==> src/rtl/psoc_audio_dma_pkg.sv <==
// psoc_audio_dma_pkg: shared state encoding and sizing constants for the audio sample fetcher
package psoc_audio_dma_pkg;
  typedef enum logic [2:0] {
    S_IDLE, S_FETCH_WAIT, S_REQ_L, S_REQ_R, S_PUSH, S_DONE, S_ERROR
  } state_t;
  localparam int SAMPLE_W = 24;
  localparam int FIFO_W = 48;
  localparam logic [3:0] WB_SEL_ALL = 4'hF;
  localparam logic [31:0] WORD_STRIDE = 32'd4;
endpackage

==> src/rtl/psoc_audio_dma_if.sv <==
// psoc_audio_dma_if: Wishbone read-master bus between the audio fetcher and memory
// Ports: adr/cyc/stb/we/sel driven by master; dat/ack/err driven by slave.
interface psoc_audio_dma_if;
  logic [31:0] wbm_adr_o;
  logic [31:0] wbm_dat_i;
  logic wbm_cyc_o;
  logic wbm_stb_o;
  logic wbm_we_o;
  logic [3:0] wbm_sel_o;
  logic wbm_ack_i;
  logic wbm_err_i;
  modport master(output wbm_adr_o, wbm_cyc_o, wbm_stb_o, wbm_we_o, wbm_sel_o,
                 input wbm_dat_i, wbm_ack_i, wbm_err_i);
  modport slave(input wbm_adr_o, wbm_cyc_o, wbm_stb_o, wbm_we_o, wbm_sel_o,
                output wbm_dat_i, wbm_ack_i, wbm_err_i);
endinterface

==> src/rtl/psoc_audio_dma.sv <==
// psoc_audio_dma: Wishbone sample fetcher packing two words per stereo sample into the audio FIFO
// Ports: clk; rst (sync, active-low); enable/loop/base_addr/length config; fifo_full;
//   wbm Wishbone master; audio_data/audio_valid FIFO write; busy/done/error/sample_count status.
import psoc_audio_dma_pkg::*;
module psoc_audio_dma #(
  parameter int LEN_BITS = 16
) (
  input  logic                clk,
  input  logic                rst,
  input  logic                enable,
  input  logic                loop,
  input  logic [31:0]         base_addr,
  input  logic [LEN_BITS-1:0] length,
  input  logic                fifo_full,
  psoc_audio_dma_if.master    wbm,
  output logic [FIFO_W-1:0]   audio_data,
  output logic                audio_valid,
  output logic                busy,
  output logic                done,
  output logic                error,
  output logic [LEN_BITS-1:0] sample_count
);
  state_t state_q, state_d;
  logic [31:0] ptr_q, ptr_d, base_q, base_d, adr_q, adr_d;
  logic [LEN_BITS-1:0] len_q, len_d, cnt_q, cnt_d;
  logic [SAMPLE_W-1:0] left_q, left_d;
  logic [FIFO_W-1:0] data_q, data_d;
  logic cyc_q, cyc_d, valid_q, valid_d, busy_q, busy_d, done_q, done_d, err_q, err_d;
  assign wbm.wbm_adr_o = adr_q;
  assign wbm.wbm_cyc_o = cyc_q;
  assign wbm.wbm_stb_o = cyc_q;
  assign wbm.wbm_we_o = 1'b0;
  assign wbm.wbm_sel_o = WB_SEL_ALL;
  assign audio_data = data_q;
  assign audio_valid = valid_q;
  assign busy = busy_q;
  assign done = done_q;
  assign error = err_q;
  assign sample_count = cnt_q;
  always_ff @(posedge clk) begin
    if (!rst) begin
      state_q <= S_IDLE;
      ptr_q <= '0;
      base_q <= '0;
      len_q <= '0;
      cnt_q <= '0;
      left_q <= '0;
      adr_q <= '0;
      data_q <= '0;
      cyc_q <= 1'b0;
      valid_q <= 1'b0;
      busy_q <= 1'b0;
      done_q <= 1'b0;
      err_q <= 1'b0;
    end else begin
      state_q <= state_d;
      ptr_q <= ptr_d;
      base_q <= base_d;
      len_q <= len_d;
      cnt_q <= cnt_d;
      left_q <= left_d;
      adr_q <= adr_d;
      data_q <= data_d;
      cyc_q <= cyc_d;
      valid_q <= valid_d;
      busy_q <= busy_d;
      done_q <= done_d;
      err_q <= err_d;
    end
  end
  // err takes priority over ack; an abort still waits for the in-flight access to finish
  always_comb begin
    state_d = state_q;
    ptr_d = ptr_q;
    base_d = base_q;
    len_d = len_q;
    cnt_d = cnt_q;
    left_d = left_q;
    case (state_q)
      S_IDLE: if (enable) begin
        base_d = base_addr & ~32'h3;
        ptr_d = base_addr & ~32'h3;
        len_d = length;
        cnt_d = '0;
        state_d = (length == '0) ? S_DONE : S_FETCH_WAIT;
      end
      S_FETCH_WAIT: state_d = !enable ? S_IDLE : (fifo_full ? S_FETCH_WAIT : S_REQ_L);
      S_REQ_L: if (wbm.wbm_err_i) state_d = S_ERROR;
        else if (wbm.wbm_ack_i) begin
          left_d = SAMPLE_W'(wbm.wbm_dat_i);
          ptr_d = ptr_q + WORD_STRIDE;
          state_d = enable ? S_REQ_R : S_IDLE;
        end
      S_REQ_R: if (wbm.wbm_err_i) state_d = S_ERROR;
        else if (wbm.wbm_ack_i) begin
          ptr_d = ptr_q + WORD_STRIDE;
          cnt_d = enable ? cnt_q + 1'b1 : cnt_q;
          state_d = enable ? S_PUSH : S_IDLE;
        end
      S_PUSH: if (cnt_q == len_q && loop && enable) begin
          ptr_d = base_q;
          cnt_d = '0;
          state_d = S_FETCH_WAIT;
        end else state_d = !enable ? S_IDLE : (cnt_q == len_q ? S_DONE : S_FETCH_WAIT);
      S_DONE, S_ERROR: state_d = enable ? state_q : S_IDLE;
      default: state_d = S_IDLE;
    endcase
  end
  // outputs are computed from the next state so they are registered yet line up with it
  always_comb begin
    busy_d = state_d inside {S_FETCH_WAIT, S_REQ_L, S_REQ_R, S_PUSH};
    cyc_d = state_d inside {S_REQ_L, S_REQ_R};
    adr_d = cyc_d ? ptr_d : adr_q;
    valid_d = state_d == S_PUSH;
    done_d = (state_q == S_IDLE && state_d == S_DONE) || (valid_d && cnt_d == len_q);
    data_d = valid_d ? {left_q, SAMPLE_W'(wbm.wbm_dat_i)} : data_q;
    err_d = (state_q == S_IDLE && enable) ? 1'b0 : (err_q || state_d == S_ERROR);
  end
endmodule

==> src/flat_wrapper.sv <==
// flat-port wrapper written by rule: the top's interface ports become plain ports
module psoc_audio_dma_flat 
#(
  parameter int LEN_BITS = 16
)
  (clk, rst, enable, loop, base_addr, length, fifo_full, audio_data, audio_valid, busy, done, error, sample_count, wbm_wbm_adr_o, wbm_wbm_cyc_o, wbm_wbm_stb_o, wbm_wbm_we_o, wbm_wbm_sel_o, wbm_wbm_dat_i, wbm_wbm_ack_i, wbm_wbm_err_i);
  psoc_audio_dma_if wbm_i ();
  input  logic clk;
  input  logic rst;
  input  logic enable;
  input  logic loop;
  input  logic [31:0] base_addr;
  input  logic [LEN_BITS-1:0] length;
  input  logic fifo_full;
  output logic [FIFO_W-1:0] audio_data;
  output logic audio_valid;
  output logic busy;
  output logic done;
  output logic error;
  output logic [LEN_BITS-1:0] sample_count;
  output wire logic [$bits(wbm_i.wbm_adr_o)-1:0] wbm_wbm_adr_o;
  output wire logic [$bits(wbm_i.wbm_cyc_o)-1:0] wbm_wbm_cyc_o;
  output wire logic [$bits(wbm_i.wbm_stb_o)-1:0] wbm_wbm_stb_o;
  output wire logic [$bits(wbm_i.wbm_we_o)-1:0] wbm_wbm_we_o;
  output wire logic [$bits(wbm_i.wbm_sel_o)-1:0] wbm_wbm_sel_o;
  input wire logic [$bits(wbm_i.wbm_dat_i)-1:0] wbm_wbm_dat_i;
  input wire logic [$bits(wbm_i.wbm_ack_i)-1:0] wbm_wbm_ack_i;
  input wire logic [$bits(wbm_i.wbm_err_i)-1:0] wbm_wbm_err_i;
  assign wbm_wbm_adr_o = wbm_i.wbm_adr_o;
  assign wbm_wbm_cyc_o = wbm_i.wbm_cyc_o;
  assign wbm_wbm_stb_o = wbm_i.wbm_stb_o;
  assign wbm_wbm_we_o = wbm_i.wbm_we_o;
  assign wbm_wbm_sel_o = wbm_i.wbm_sel_o;
  assign wbm_i.wbm_dat_i = wbm_wbm_dat_i;
  assign wbm_i.wbm_ack_i = wbm_wbm_ack_i;
  assign wbm_i.wbm_err_i = wbm_wbm_err_i;
  psoc_audio_dma #(.LEN_BITS(LEN_BITS)) u_core (.clk(clk), .rst(rst), .enable(enable), .loop(loop), .base_addr(base_addr), .length(length), .fifo_full(fifo_full), .wbm(wbm_i), .audio_data(audio_data), .audio_valid(audio_valid), .busy(busy), .done(done), .error(error), .sample_count(sample_count));
endmodule
==> config.mk <==
export PLATFORM = ihp-sg13g2
export DESIGN_NAME = psoc_audio_dma_flat
export DESIGN_NICKNAME = d
export VERILOG_FILES = /design/src/rtl/psoc_audio_dma_pkg.sv /design/src/rtl/psoc_audio_dma_if.sv /design/src/rtl/psoc_audio_dma.sv /design/src/flat_wrapper.sv
export SDC_FILE = /design/constraint.sdc
export NUM_CORES = 1
export LEC_CHECK = 0
export BUFFER_PORTS_ARGS = -buffer_cell sg13g2_buf_2
export CAP_MARGIN = 20
export CORE_MARGIN = 22
export CORE_UTILIZATION = 45
export DETAILED_ROUTE_END_ITERATION = 16
export PLACE_DENSITY = 0.67
export SLEW_MARGIN = 10
export SYNTH_ARGS = -nofsm -noshare
export SYNTH_HDL_FRONTEND = slang
export SYNTH_SLANG_ARGS = --single-unit
==> constraint.sdc <==
create_clock -name clk -period 3.85 [get_ports clk]
set_input_delay 1.155 -clock clk [delete_from_list [all_inputs] [get_ports clk]]
set_output_delay 1.155 -clock clk [all_outputs]
set_load 0.01 [all_outputs]
==> Yosys cells after proc, flatten, opt, wreduce, memory -nomap -nowiden <==
Cells that the tools add are included.
{ "op_classes": {"n_reduce_logical": 16, "n_eq_ne": 14, "muxes": 26, "addsub": 2, "n_bitwise": 2} }
{ "op_table": {"columns": ["operator", "count"], "rows": [
  ["two-way mux 32 bit", 4],
  ["one-hot mux 32 bit (3 select lines)", 1],
  ["two-way mux 16 bit", 5],
  ["one-hot mux 16 bit (3 select lines)", 1],
  ["two-way mux 3 bit", 12],
  ["adder 32 x 3 -> 32 bit (second input constant)", 1],
  ["== test 16 bit", 2],
  ["== test 3 bit (second input constant)", 6],
  ["one-hot mux 3 bit (6 select lines)", 1],
  ["adder 16 x 1 -> 16 bit (second input constant)", 1],
  ["logical NOT 16 bit", 1],
  ["== test 3 x 2 -> 1 bit (second input constant)", 4],
  ["== test 3 x 1 -> 1 bit (second input constant)", 2],
  ["OR reduction 2 bit", 3],
  ["logical AND 1 bit", 5],
  ["two-way mux 2 bit", 2],
  ["nonzero test 4 bit", 1],
  ["logical NOT 3 bit", 1],
  ["AND reduction 3 bit", 1],
  ["logical OR 1 bit", 2],
  ["NOT 1 bit", 2],
  ["AND reduction 2 bit", 1],
  ["nonzero test 2 bit", 1]
]} }
{ "word_totals": {"wordCells": 73, "out_inout_bits": 107, "reg_bits": 206, "input_bits": 87} }

==> Logic depth before layout (Yosys ltp) <==
Gate-level depths: netlist of the first run.
{ "depth": {"word_depth": 8, "ltp_mapped": 13, "mapped_depth_nobuf": 9} }

==> Worst setup path after synthesis of the first run <==
No wires, ideal clock.
{ "synth_timing": {"path_kind": "in2reg", "startpoint": "input port wbm_wbm_err_i", "endpoint": "register u_core.done_q, in the netlist u_core.done", "setup_slack_ns": 1.171, "t_required_ns": 3.722, "path_buffers": 2, "cell_stages": 11, "setup_ns": 0.128, "arrival_time_ns": 2.551, "path_cell_list": "nand2b_1 buf_4 nor4_2 nand4_1 buf_4 a22oi_1 nand3_1 nor4_2 nand4_1 or4_1 o21ai_1"} }
{ "synth_between": {"elab_chain_cells": 5, "word_cells_on_any_way": 11, "classes_between": "eq/ne (3); mux (5); reduce/logical (3)"} }
{ "synth_lines": {"columns": ["element", "line", "rtl"], "rows": [
  ["start: declaration", "flat_wrapper.sv:28", "input wire logic [$bits(wbm_i.wbm_err_i)-1:0] wbm_wbm_err_i;"],
  ["two-way mux 16 bit, or another cell as far along", "psoc_audio_dma.sv:94", "S_REQ_R: if (wbm.wbm_err_i) state_d = S_ERROR;"],
  ["one-hot mux 16 bit (3 select lines) / one-hot mux 3 bit (6 select lines) (equally long branches)", "psoc_audio_dma.sv:79", "case (state_q)"],
  ["== test 16 bit, or another cell as far along", "psoc_audio_dma.sv:115", "done_d = (state_q == S_IDLE && state_d == S_DONE) || (valid_d && cnt_d == len_q);"],
  ["logical AND 1 bit", "psoc_audio_dma.sv:115", null],
  ["logical OR 1 bit (*)", "psoc_audio_dma.sv:115", null],
  ["end signal: assignment", "psoc_audio_dma.sv:67", "done_q <= done_d;"],
  ["end: declaration", "psoc_audio_dma.sv:28", "logic cyc_q, cyc_d, valid_q, valid_d, busy_q, busy_d, done_q, done_d, err_q, err_d;"]
]} }
Mark *: on every way between the ends. The rest lies on a longest branch, timed or not.
A chain may end at the register's enable or synchronous reset.

==> Worst setup path in the final report of the first run <==
Ends and elaborated chain as after synthesis.

==> results by group, run 1 <==
Floorplanning
  • Die Area: approximately 64,000 µm²
  • Num tapcells: 0
  • Core ar.: roughly 44,000 µm²
  • Die H: around 250 µm
  • DIE WIDTH: approximately 250 µm
  • Initial Util: 0.455
  • Io pins: approximately 190
  • Row cnt: between 50 and 60

Critical path
  • CP startpoint kind: primary input
  • Critical path type: in -> reg
  • Worst path max stage delay: around 0.46 ns
  • Crit path DAT: ~3.2 ns
  • CP required: 4.02 ns
  • Worst path cell trace: buf_2, nand2b_1, buf_1, nor3_1, buf_1, nand2_1, xor2_1, o21ai_1, a221oi_1, nand4_1, or4_1, o21ai_1
  • Crit path max-delay cell type: nor3_1
  • Endpoint type of the worst setup path: flip-flop
  • Critical path fanouts, max: 7

Logic synthesis
  • Yosys cell types: 33
  • Synth warn: 1
  • Gate Count Post-Synth: between 1,000 and 1,500
  • Syn avg cell area: around 16 µm²
  • Cell Area, Synth: 19,800 µm²
  • Yosys reg bits: 206
  • Sequential-to-total area share from yosys stat: 0.510

GRT
  • Total GRT Usage: 0.0886
  • Pin count of the biggest net entering global routing: 9
  • GRT overflow: 0
  • Vias in the first global route: roughly 10,000
  • Initial antenna violation count: 0
  • First-pass GRT wire length: slightly below 70 mm

Power and ir drop
  • Pleak: between 1000 and 1500 nW
  • Pwr Density: ~210 nW/µm²
  • Pwr Total: slightly above 5 mW
  • VDD IR-drop max: roughly 0.0071 V

Layout
  • Fillcell total: roughly 2,500
  • N_diodes: 0
  • # nets final: 1,770
  • Share of cells above drive strength 1: 0.131
  • FF+latch area: between 10,000 and 15,000 µm²
  • Area of the multi-input gates: around 8500 µm²
  • Syn-to-layout area delta: 22.2%
  • Design area: 24,200 µm²

Job
  • Max_cap viols: 0

Route
  • WL per Instance: about 26 µm
  • Residual DRC: 0
  • Post-Route WL: between 40 and 50 mm
  • DRT Pass-1 Iters: 4
  • Post-route Metal2 wirelength: ~23 mm
  • Metal3 wire length: slightly above 20 mm
  • Vias: ~9,700
  • Initial DRC count: ~530
  • Avg Vias per Cell: roughly 5.8
  • Top routing layer used: Metal5
  • Antenna-violating nets left: 0
  • Routed length on Metal4: 1.12 mm

Min path
  • HP Class: reg -> reg

Clocking
  • Hold-fix buffers, CTS: 0
  • Reg clk slew, reported paths: 0.03 ns
  • CTS sink count: between 200 and 250
  • CTS tree: built
  • Post-CTS setup repair buffer count: 0
  • H-Tree Depth: 2
  • Clk root buf: buf_8
  • CTS Buffer Depth: 3
  • Clock buffers created by TritonCTS: 31
  • Clock Latency Late Sink: about 0.30 ns
  • Post-CTS Resized: 0

STA
  • Final Max Slew Viols: 0
  • RSZ-0062 raised after global routing: no
  • Worst-margin pin slew: around 0.58 ns
  • Max-fanout violation count: 0
  • Final Hold Vio Count: 0
  • Minimum clock period: just over 3 ns
  • Final worst-path cycle share: 0.790
  • Setup tns final: 0 ns
  • Peak Freq: between 300 and 400 MHz
  • Final setup fails: 0
  • Normalized max-slew margin: 0.771
  • Setup Skew: around 0.011 ns

Placement
  • Hpwl dp: 35.6 mm
  • Number of port buffers: between 150 and 200
  • Post-DP Area: 22,800 µm²
  • RePlAce Congestion: between 0.5 and 0.6

Run status
  • Status: complete, no violations
## metrics by stage
stage / utilization / setup slack [ns] / cells / hold WS [ns]
3_5_place_dp: 0.524 / 0.591 / 1650 / 0.275
3_3_place_gp: 0.524 / 0.600 / 1650 / 0.269
5_1_grt: 0.556 / 0.717 / 1684 / 0.291
4_1_cts: 0.556 / 0.927 / 1684 / 0.283
2_1_floorplan: - / 1.17 / 1477 / 0.259
6_report: 0.556 / 0.808 / 1684 / 0.279
## cells by family (layout without fill, tap and decap cells)
kind of cell    Yosys count  in the layout  share of synthesized area
compound gates          338            338                      0.165
xor+xnor                 25             25                     0.0183
buf+inv                 153            360                     0.0584
simple gates            527            527                      0.233
flops                   206            206                      0.510
other cells               2            211                   0.000733
mux                      17             17                     0.0156
## path summary, 6_finish.rpt
check	from	endpoint	slack [ns]	cells after the start
min reg2reg	u_core.ptr_q[1]	u_core.ptr_q[1]	0.28	1
max reg2reg	u_core.state_q[2]	u_core.done	1.54	9
min	u_core.ptr_q[1]	u_core.ptr_q[1]	0.28	1
max	wbm_wbm_err_i	u_core.done	0.81	12
## flip-flops by register name (all words and copies together), names as in the netlist, 3 cells and up
| signal | cells |
|---|---|
| u_core.sample_count | 16 |
| u_core.state_q | 3 |
| u_core.wbm.wbm_adr_o | 32 |
| u_core.ptr_q | 32 |
| u_core.base_q | 30 |
| u_core.len_q | 16 |
| u_core.left_q | 24 |
| u_core.audio_data | 48 |
## final cells by class
| cell class | instances | share of cell area |
|---|---|---|
| Clock inverter | 1 | 0.000300 |
| Multi-Input combinational cell | 907 | 0.353 |
| Timing Repair Buffer | 299 | 0.103 |
| Clock buffer | 33 | 0.0573 |
| Tie cell | 211 | 0.0633 |
| Inverter | 27 | 0.00607 |
| Sequential cell | 206 | 0.417 |
## report_power, final
part | internal (mW) | switching, mW
logic | 0.141 | 0.209
registers | 3.00 | 0.0421
clock network | 1.15 | 0.628
total | 4.29 | 0.879
## cells in the mapped netlist (all sizes together)
cell    count  share of area
dfrbpq    206           0.51
nand2     198          0.073
a21oi     192          0.088
buf       126          0.051
o21ai      89          0.041
nand2b     75          0.034
nor2       65          0.024
and2       35          0.016
nand3      32          0.015
a22oi      30          0.016
inv        27         0.0074
nand4      24          0.013
xnor2      24          0.018
a221oi     21          0.015
nor3       19         0.0087
nor4       19          0.014
mux2       17          0.016
nor2b      16         0.0073
and3       12         0.0077
and4        9         0.0066
or2         8         0.0037
nand3b      7         0.0045
a21o        6         0.0038
or4         6         0.0044
or3         2         0.0013
tiehi       1        0.00037
tielo       1        0.00037
xor2        1        0.00073
## metal layers
layer / vias to the layer above / global-route usage
Metal1: 5130 / -
Metal2: 4369 / 0.214
Metal3: 206 / 0.147
Metal4: 2 / 0
Metal5: - / 0
## worst max-delay path: cells and delay by family
family	cells	cell delay (ns)
AND/OR/NAND/NOR	5	1.13
AO/OA/AOI/OAI	3	0.36
buffers and inverters	3	0.48
XOR/XNOR	1	0.10
## placed cells by master, fill, tap and decap left out, drive strengths merged, types with 6 or more instances in the layout
master  netlist  layout
a221oi       21      21
and2         35      35
or2           8       8
xnor2        24      24
nor3         19      19
a21oi       192     192
nand3b        7       7
a22oi        30      30
dfrbpq      206     206
nand2       198     198
nor4         19      19
a21o          6       6
o21ai        89      89
nor2b        16      16
nand4        24      24
buf         126     332
or4           6       6
nand3        32      32
mux2         17      17
nand2b       75      75
nor2         65      65
tiehi         1     210
and3         12      12
inv          27      28
and4          9       9
Power figures use the tool's default switching activity.
==> inputs of run 2 (changes only) <==
--- a/config.mk
+++ b/config.mk
@@ -10,7 +10,7 @@
 export CORE_MARGIN = 22
 export CORE_UTILIZATION = 45
 export DETAILED_ROUTE_END_ITERATION = 16
-export PLACE_DENSITY = 0.67
+export PLACE_DENSITY = 0.7
 export SLEW_MARGIN = 10
 export SYNTH_ARGS = -nofsm -noshare
 export SYNTH_HDL_FRONTEND = slang
==> constraint.sdc (replaced) <==
create_clock -name clk -period 2.6 [get_ports clk]
set_input_delay 0.78 -clock clk [delete_from_list [all_inputs] [get_ports clk]]
set_output_delay 0.78 -clock clk [all_outputs]
set_load 0.01 [all_outputs]
==> results by group, run 2 (synthesis gave the netlist of run 1 again) <==
Min path
  • Number of cells on the worst hold path: 1 (unchanged)
  • Hold_sp: u_core.ptr_q[0] (was u_core.ptr_q[1])
  • HP Class: reg -> reg (unchanged)

Route
  • Avg Vias per Cell: 5.75 (was 5.76)
  • Routed length on Metal4: 1.24 mm (was 1.12 mm)
  • Initial DRC count: 442 (was 529)
  • Vias: 9,859 (was 9,707)
  • DRT Pass-1 Iters: 4 (unchanged)
  • Antenna-violating nets left: 0 (unchanged)
  • WL per Instance: 25.9 µm (was 26.2 µm)
  • Residual DRC: 0 (unchanged)
  • Metal3 wire length: 21.0 mm (was 20.4 mm)
  • Post-Route WL: 44.4 mm (was 44.1 mm)
  • Post-route Metal2 wirelength: 22.2 mm (was 22.5 mm)

STA
  • Max-fanout violation count: 0 (unchanged)
  • Minimum clock period: 2.28 ns
  • Worst-margin pin slew: 0.416 ns (was 0.575 ns)
  • Final worst-path cycle share: 0.877
  • Final Max Slew Viols: 0 (unchanged)
  • RSZ-0062 raised after global routing: no (unchanged)
  • Final setup fails: 0 (unchanged)
  • Setup Skew: 0.0121 ns (was 0.0113 ns)
  • Hold slack: 0.279 ns (about the same)
  • Normalized max-slew margin: 0.834 (was 0.771)
  • Peak Freq: about 440 MHz
  • Final Hold Vio Count: 0 (unchanged)
  • Setup tns final: 0 ns (unchanged)

GRT
  • Pin count of the biggest net entering global routing: 9 (unchanged)
  • First-pass GRT wire length: 69.0 mm (was 67.7 mm)
  • Total GRT Usage: 0.0902 (was 0.0886)
  • Vias in the first global route: 10,230 (was 10,010)
  • Initial antenna violation count: 0 (unchanged)
  • GRT overflow: 0 (unchanged)

Critical path
  • Critical path fanouts, max: 8 (was 7)
  • Critical path type: in -> reg (unchanged)
  • Crit path DAT: 2.46 ns (was 3.21 ns)
  • Worst Setup SP: wbm_wbm_err_i (unchanged)
  • Endpoint type of the worst setup path: flip-flop (unchanged)
  • CP startpoint kind: primary input (unchanged)
  • CP required: 2.78 ns (was 4.02 ns)
  • Crit Reg-Reg Startpoint: u_core.state_q[2] (unchanged)
  • R2R depth: 12 (was 9)

Clocking
  • Reg clk slew, reported paths: 0.03 ns (about the same)
  • Clock Latency Late Sink: 0.31 ns (was 0.30 ns)
  • CTS Buffer Depth: 3 (unchanged)
  • Clk root buf: buf_8 (unchanged)
  • Post-CTS setup repair buffer count: 0 (unchanged)
  • Clock buffers created by TritonCTS: 31 (unchanged)
  • H-Tree Depth: 2 (unchanged)
  • Post-CTS Resized: 0 (unchanged)
  • CTS tree: built (unchanged)
  • Hold-fix buffers, CTS: 0 (unchanged)
  • CTS sink count: 206 (unchanged)

Floorplanning
  • Die H: 254 µm (unchanged)
  • Row cnt: 55 (unchanged)
  • Core ar.: 43,500 µm² (unchanged)
  • Io pins: 194 (unchanged)
  • Die Area: 64,400 µm² (unchanged)
  • Initial Util: 0.455 (unchanged)
  • DIE WIDTH: 254 µm (unchanged)
  • Num tapcells: 0 (unchanged)

Power and ir drop
  • Sw Pwr: 1.30 mW (was 0.879 mW)
  • Pint: 6.36 mW (was 4.29 mW)
  • Clock power share: 0.343 (about the same)
  • Pleak: 1300 nW (was 1320 nW)
  • Reg power frac: 0.589 (about the same)
  • Switching share of power: 0.170 (about the same)
  • VDD IR-drop max: 0.00674 V (was 0.00712 V)
  • Power share of the combinational group: 0.068 (about the same)
  • Pwr Density: 313 nW/µm² (was 214 nW/µm²)

Layout
  • Number of flip-flops in the largest register: 48 (unchanged)
  • Share of cells above drive strength 1: 0.135 (was 0.131)
  • Commonest non-fill, non-tap cell in the layout: tiehi (unchanged)
  • Commonest cells after routing, fill and taps aside: 210 x tiehi, 206 x dfrbpq_1, 198 x nand2_1, 190 x a21oi_1, 185 x buf_2 (was 210 x tiehi, 206 x dfrbpq_1, 198 x nand2_1, 190 x a21oi_1, 179 x buf_2)
  • N_diodes: 0 (unchanged)
  • Fillcell total: 2,432 (was 2,454)
  • # nets final: 1,801 (was 1,770)
  • Syn-to-layout area delta: 23.7% (was 22.2%)
  • FF+latch area: 10,100 µm² (unchanged)
  • Area of the multi-input gates: 8540 µm² (unchanged)

Placement
  • Number of port buffers: 178 (unchanged)
  • RePlAce Congestion: 0.565 (was 0.558)
  • Hpwl dp: 35.6 mm (about the same)

Run status
  • Status: complete, no violations (unchanged)

Job
  • Max_cap viols: 0 (unchanged)
-- run 2: changes by cell type in the layout (fill, tap and decap cells not counted) --
cell   before  now
buf_4       0    2
buf_1     120  140
buf_8       5    8
buf_2     179  185
-- run 2: cell type report --
cell class	instances	area share
Multi-Input combinational cell	907	0.349
Timing Repair Buffer	330	0.114
Clock inverter	1	0.000296
Inverter	27	0.00600
Sequential cell	206	0.412
Clock buffer	33	0.0566
Tie cell	211	0.0625
-- run 2: stage by stage --
step / cells / area, µm² / utilization / setup WS (ns) / power (mW)
floorplan: 1477 / 21300 / - / 0.296 / 4.87
global placement: 1681 / 23100 / 0.531 / 0.0285 / 5.05
detailed placement: 1681 / 23100 / 0.531 / 0.0333 / 5.06
CTS: 1715 / 24500 / 0.563 / 0.349 / 7.68
global route: 1715 / 24500 / 0.563 / 0.220 / 7.87
finish: 1715 / 24500 / 0.563 / 0.319 / 7.66
-- run 2: metal layers --
metal   vias to the layer above  share of wire  GRT usage
Metal1                     5200              -          -
Metal2                     4435           0.50      0.214
Metal3                      224           0.47      0.152
Metal4                        0          0.028   0.000676
Metal5                        -              0          0
-- run 2: power by group through the flow --
| stage | clock network [mW] | registers (mW) | logic (mW) |
|---|---|---|---|
| 4_1_cts | 2.65 | 4.51 | 0.519 |
| 6_report | 2.63 | 4.51 | 0.523 |
| 5_1_grt | 2.77 | 4.52 | 0.587 |
| 3_5_place_dp | 0 | 4.55 | 0.514 |
| 3_3_place_gp | 0 | 4.54 | 0.509 |
| 2_1_floorplan | 0 | 4.52 | 0.342 |
-- run 2: critical path, stage by stage --
cell and delay [ns]:
buf_2 0.06, nand2b_1 0.16, buf_4 0.15, or4_1 0.25, o21ai_1 0.14, nor2_1 0.07, nor4_1 0.15, and4_1 0.19
nand4_1 0.14, or4_1 0.26, o21ai_1 0.10
-- run 2: worst paths after layout --
| path | to | slack (ns) |
|---|---|---|
| worst max register to register | u_core.done | 0.38 |
| worst max-delay path | u_core.done | 0.32 |
| worst min register to register | u_core.ptr_q[0] | 0.28 |
| worst min-delay path | u_core.ptr_q[0] | 0.28 |
==> inputs of run 3 (changes only) <==
--- a/config.mk
+++ b/config.mk
@@ -10,7 +10,9 @@
 export CORE_MARGIN = 22
 export CORE_UTILIZATION = 45
 export DETAILED_ROUTE_END_ITERATION = 16
-export PLACE_DENSITY = 0.7
+export MAX_ROUTING_LAYER = Metal4
+export PLACE_DENSITY_LB_ADDON = 0.3
+export SKIP_CTS_REPAIR_TIMING = 1
 export SLEW_MARGIN = 10
 export SYNTH_ARGS = -nofsm -noshare
 export SYNTH_HDL_FRONTEND = slang
==> results by group, run 3 (synthesis gave the netlist of run 1 again) <==
Run status
  • Status: complete, no violations (unchanged)

Critical path
  • Worst path cell trace: buf_2, inv_1, nor4_1, buf_4, buf_1, buf_1, buf_1, buf_1, buf_1, a22oi_1, a21oi_1 (was buf_2, nand2b_1, buf_4, or4_1, o21ai_1, nor2_1, nor4_1, and4_1, nand4_1, or4_1, o21ai_1)
  • Critical path type: in -> reg (unchanged)
  • Critical path fanouts, max: 7 (was 8)
  • Crit path max-delay cell type: nor4_1 (was or4_1)
  • CP bufs+invs: 8 (was 2)
  • Worst path max stage delay: 0.23 ns (was 0.26 ns)
  • CP required: 2.77 ns (was 2.78 ns)
  • Endpoint type of the worst setup path: flip-flop (unchanged)
  • Flop2flop setup slack: 0.48 ns (was 0.38 ns)
  • Most frequent cell on the critical path: buf_1
  • CP startpoint kind: primary input (unchanged)
  • Top delay family on crit path: buffers and inverters (was simple AND/OR/NAND/NOR gates)
  • Crit path DAT: 2.44 ns (was 2.46 ns)

Placement
  • RePlAce Congestion: 0.711 (was 0.565)
  • Pre-CTS WS: 0.0441 ns (was 0.0333 ns)
  • Post-placement cell count: 1,675 (was 1,681)
  • Hpwl dp: 35.3 mm (was 35.6 mm)
  • Number of port buffers: 178 (unchanged)

GRT
  • GRT overflow: 0 (unchanged)
  • Total GRT Usage: 0.123 (was 0.0902)
  • First-pass GRT wire length: 67.9 mm (was 69.0 mm)
  • Vias in the first global route: 10,212 (was 10,230)
  • Pin count of the biggest net entering global routing: 9 (unchanged)
  • Initial antenna violation count: 0 (unchanged)

Layout
  • Syn-to-layout area delta: 23.8% (was 23.7%)
  • Commonest cells after routing, fill and taps aside: 210 x tiehi, 206 x dfrbpq_1, 198 x nand2_1, 190 x a21oi_1, 185 x buf_2 (unchanged)
  • # nets final: 1,795 (was 1,801)
  • Post-Layout Cell Count: 1,709 (was 1,715)
  • Commonest non-fill, non-tap cell in the layout: tiehi (unchanged)
  • Number of flip-flops in the largest register: 48 (unchanged)
  • Share of cells above drive strength 1: 0.139 (was 0.135)
  • N_diodes: 0 (unchanged)

Route
  • Antenna-violating nets left: 0 (unchanged)
  • Avg Vias per Cell: 5.76 (was 5.75)
  • Post-Route WL: 43.9 mm (was 44.4 mm)
  • DRT Pass-1 Iters: 5 (was 4)
  • Vias: 9,847 (was 9,859)
  • Residual DRC: 0 (unchanged)
  • Initial DRC count: 501 (was 442)
  • WL per Instance: 25.7 µm (was 25.9 µm)

STA
  • Worst-margin pin slew: 0.423 ns (was 0.416 ns)
  • Final worst-path cycle share: 0.873 (was 0.877)
  • Normalized max-slew margin: 0.831 (was 0.834)
  • Peak Freq: 440 MHz (was 438 MHz)
  • Final Max Slew Viols: 0 (unchanged)
  • Final Hold Vio Count: 0 (unchanged)
  • Final WS setup: 0.330 ns (was 0.319 ns)
  • Setup tns final: 0 ns (unchanged)
  • Setup Skew: 0.0173 ns (was 0.0121 ns)
  • Hold slack: 0.273 ns (was 0.279 ns)
  • RSZ-0062 raised after global routing: no (unchanged)
  • Minimum clock period: 2.27 ns (was 2.28 ns)
  • Final setup fails: 0 (unchanged)
  • Max-fanout violation count: 0 (unchanged)

Clocking
  • Clock Latency Late Sink: 0.31 ns (about the same)
  • Reg clk slew, reported paths: 0.03 ns (about the same)
  • CTS Buffer Depth: 3 (unchanged)
  • H-Tree Depth: 2 (unchanged)
  • CTS tree: built (unchanged)
  • Clk root buf: buf_8 (unchanged)
  • Clock buffers created by TritonCTS: 31 (unchanged)
  • CTS sink count: 206 (unchanged)

Floorplanning
  • Num tapcells: 0 (unchanged)
  • Core ar.: 43,500 µm² (unchanged)
  • Die Area: 64,400 µm² (unchanged)
  • Die H: 254 µm (unchanged)
  • Row cnt: 55 (unchanged)
  • Initial Util: 0.455 (unchanged)
  • Io pins: 194 (unchanged)
  • DIE WIDTH: 254 µm (unchanged)

Min path
  • HP Class: reg -> reg (unchanged)

Power and ir drop
  • Sw Pwr: 1.29 mW (was 1.30 mW)
  • Pint: 6.36 mW (about the same)
  • Reg power frac: 0.589 (about the same)
  • Pwr Density: 312 nW/µm² (was 313 nW/µm²)
  • Power share of the combinational group: 0.069 (was 0.068)
  • Clock power share: 0.342 (was 0.343)
  • Pleak: 1300 nW (about the same)
  • VDD IR-drop max: 0.00867 V (was 0.00674 V)
  • Switching share of power: 0.169 (was 0.170)

Job
  • Max_cap viols: 0 (unchanged)
==> run 3: through the flow <==
step	area, µm²	util	total power, mW
floorplan	21300	-	4.87
global placement	23100	0.531	5.06
detailed placement	23100	0.531	5.07
CTS	24500	0.563	7.69
global route	24500	0.563	7.88
finish	24500	0.563	7.66
==> run 3: layout make-up <==
class	instances	area, µm²
repair buffers	324	2800
clock buffers	33	1390
tie cells	211	1530
inverters	27	147
multi-input cells	907	8540
flip-flops and latches	206	10100
fillers	2437	19000
clock inverters	1	7.26
==> run 3: path summary, 6_finish.rpt <==
path                           from               end  cells after the start
setup / recovery             enable  u_core.ptr_q[25]                     11
hold / removal      u_core.ptr_q[0]   u_core.ptr_q[0]                      1
setup reg to reg  u_core.state_q[2]       u_core.done                     11
hold reg to reg     u_core.ptr_q[0]   u_core.ptr_q[0]                      1
==> run 3: metal layers <==
metal | up-vias | wire length, µm | global-route usage
Metal1 | 5181 | - | -
Metal4 | 0 | 1440 | 0.00480
Metal2 | 4432 | 21600 | 0.206
Metal5 | - | 0 | -
Metal3 | 234 | 20800 | 0.150
==> run 3: power groups by stage <==
| stage | Sequential, mW | Combinational, mW | Clock (mW) |
|---|---|---|---|
| 2_1_floorplan | 4.52 | 0.342 | 0 |
| 3_3_place_gp | 4.54 | 0.514 | 0 |
| 3_5_place_dp | 4.55 | 0.521 | 0 |
| 4_1_cts | 4.51 | 0.525 | 2.65 |
| 5_1_grt | 4.52 | 0.591 | 2.77 |
| 6_report | 4.51 | 0.529 | 2.62 |
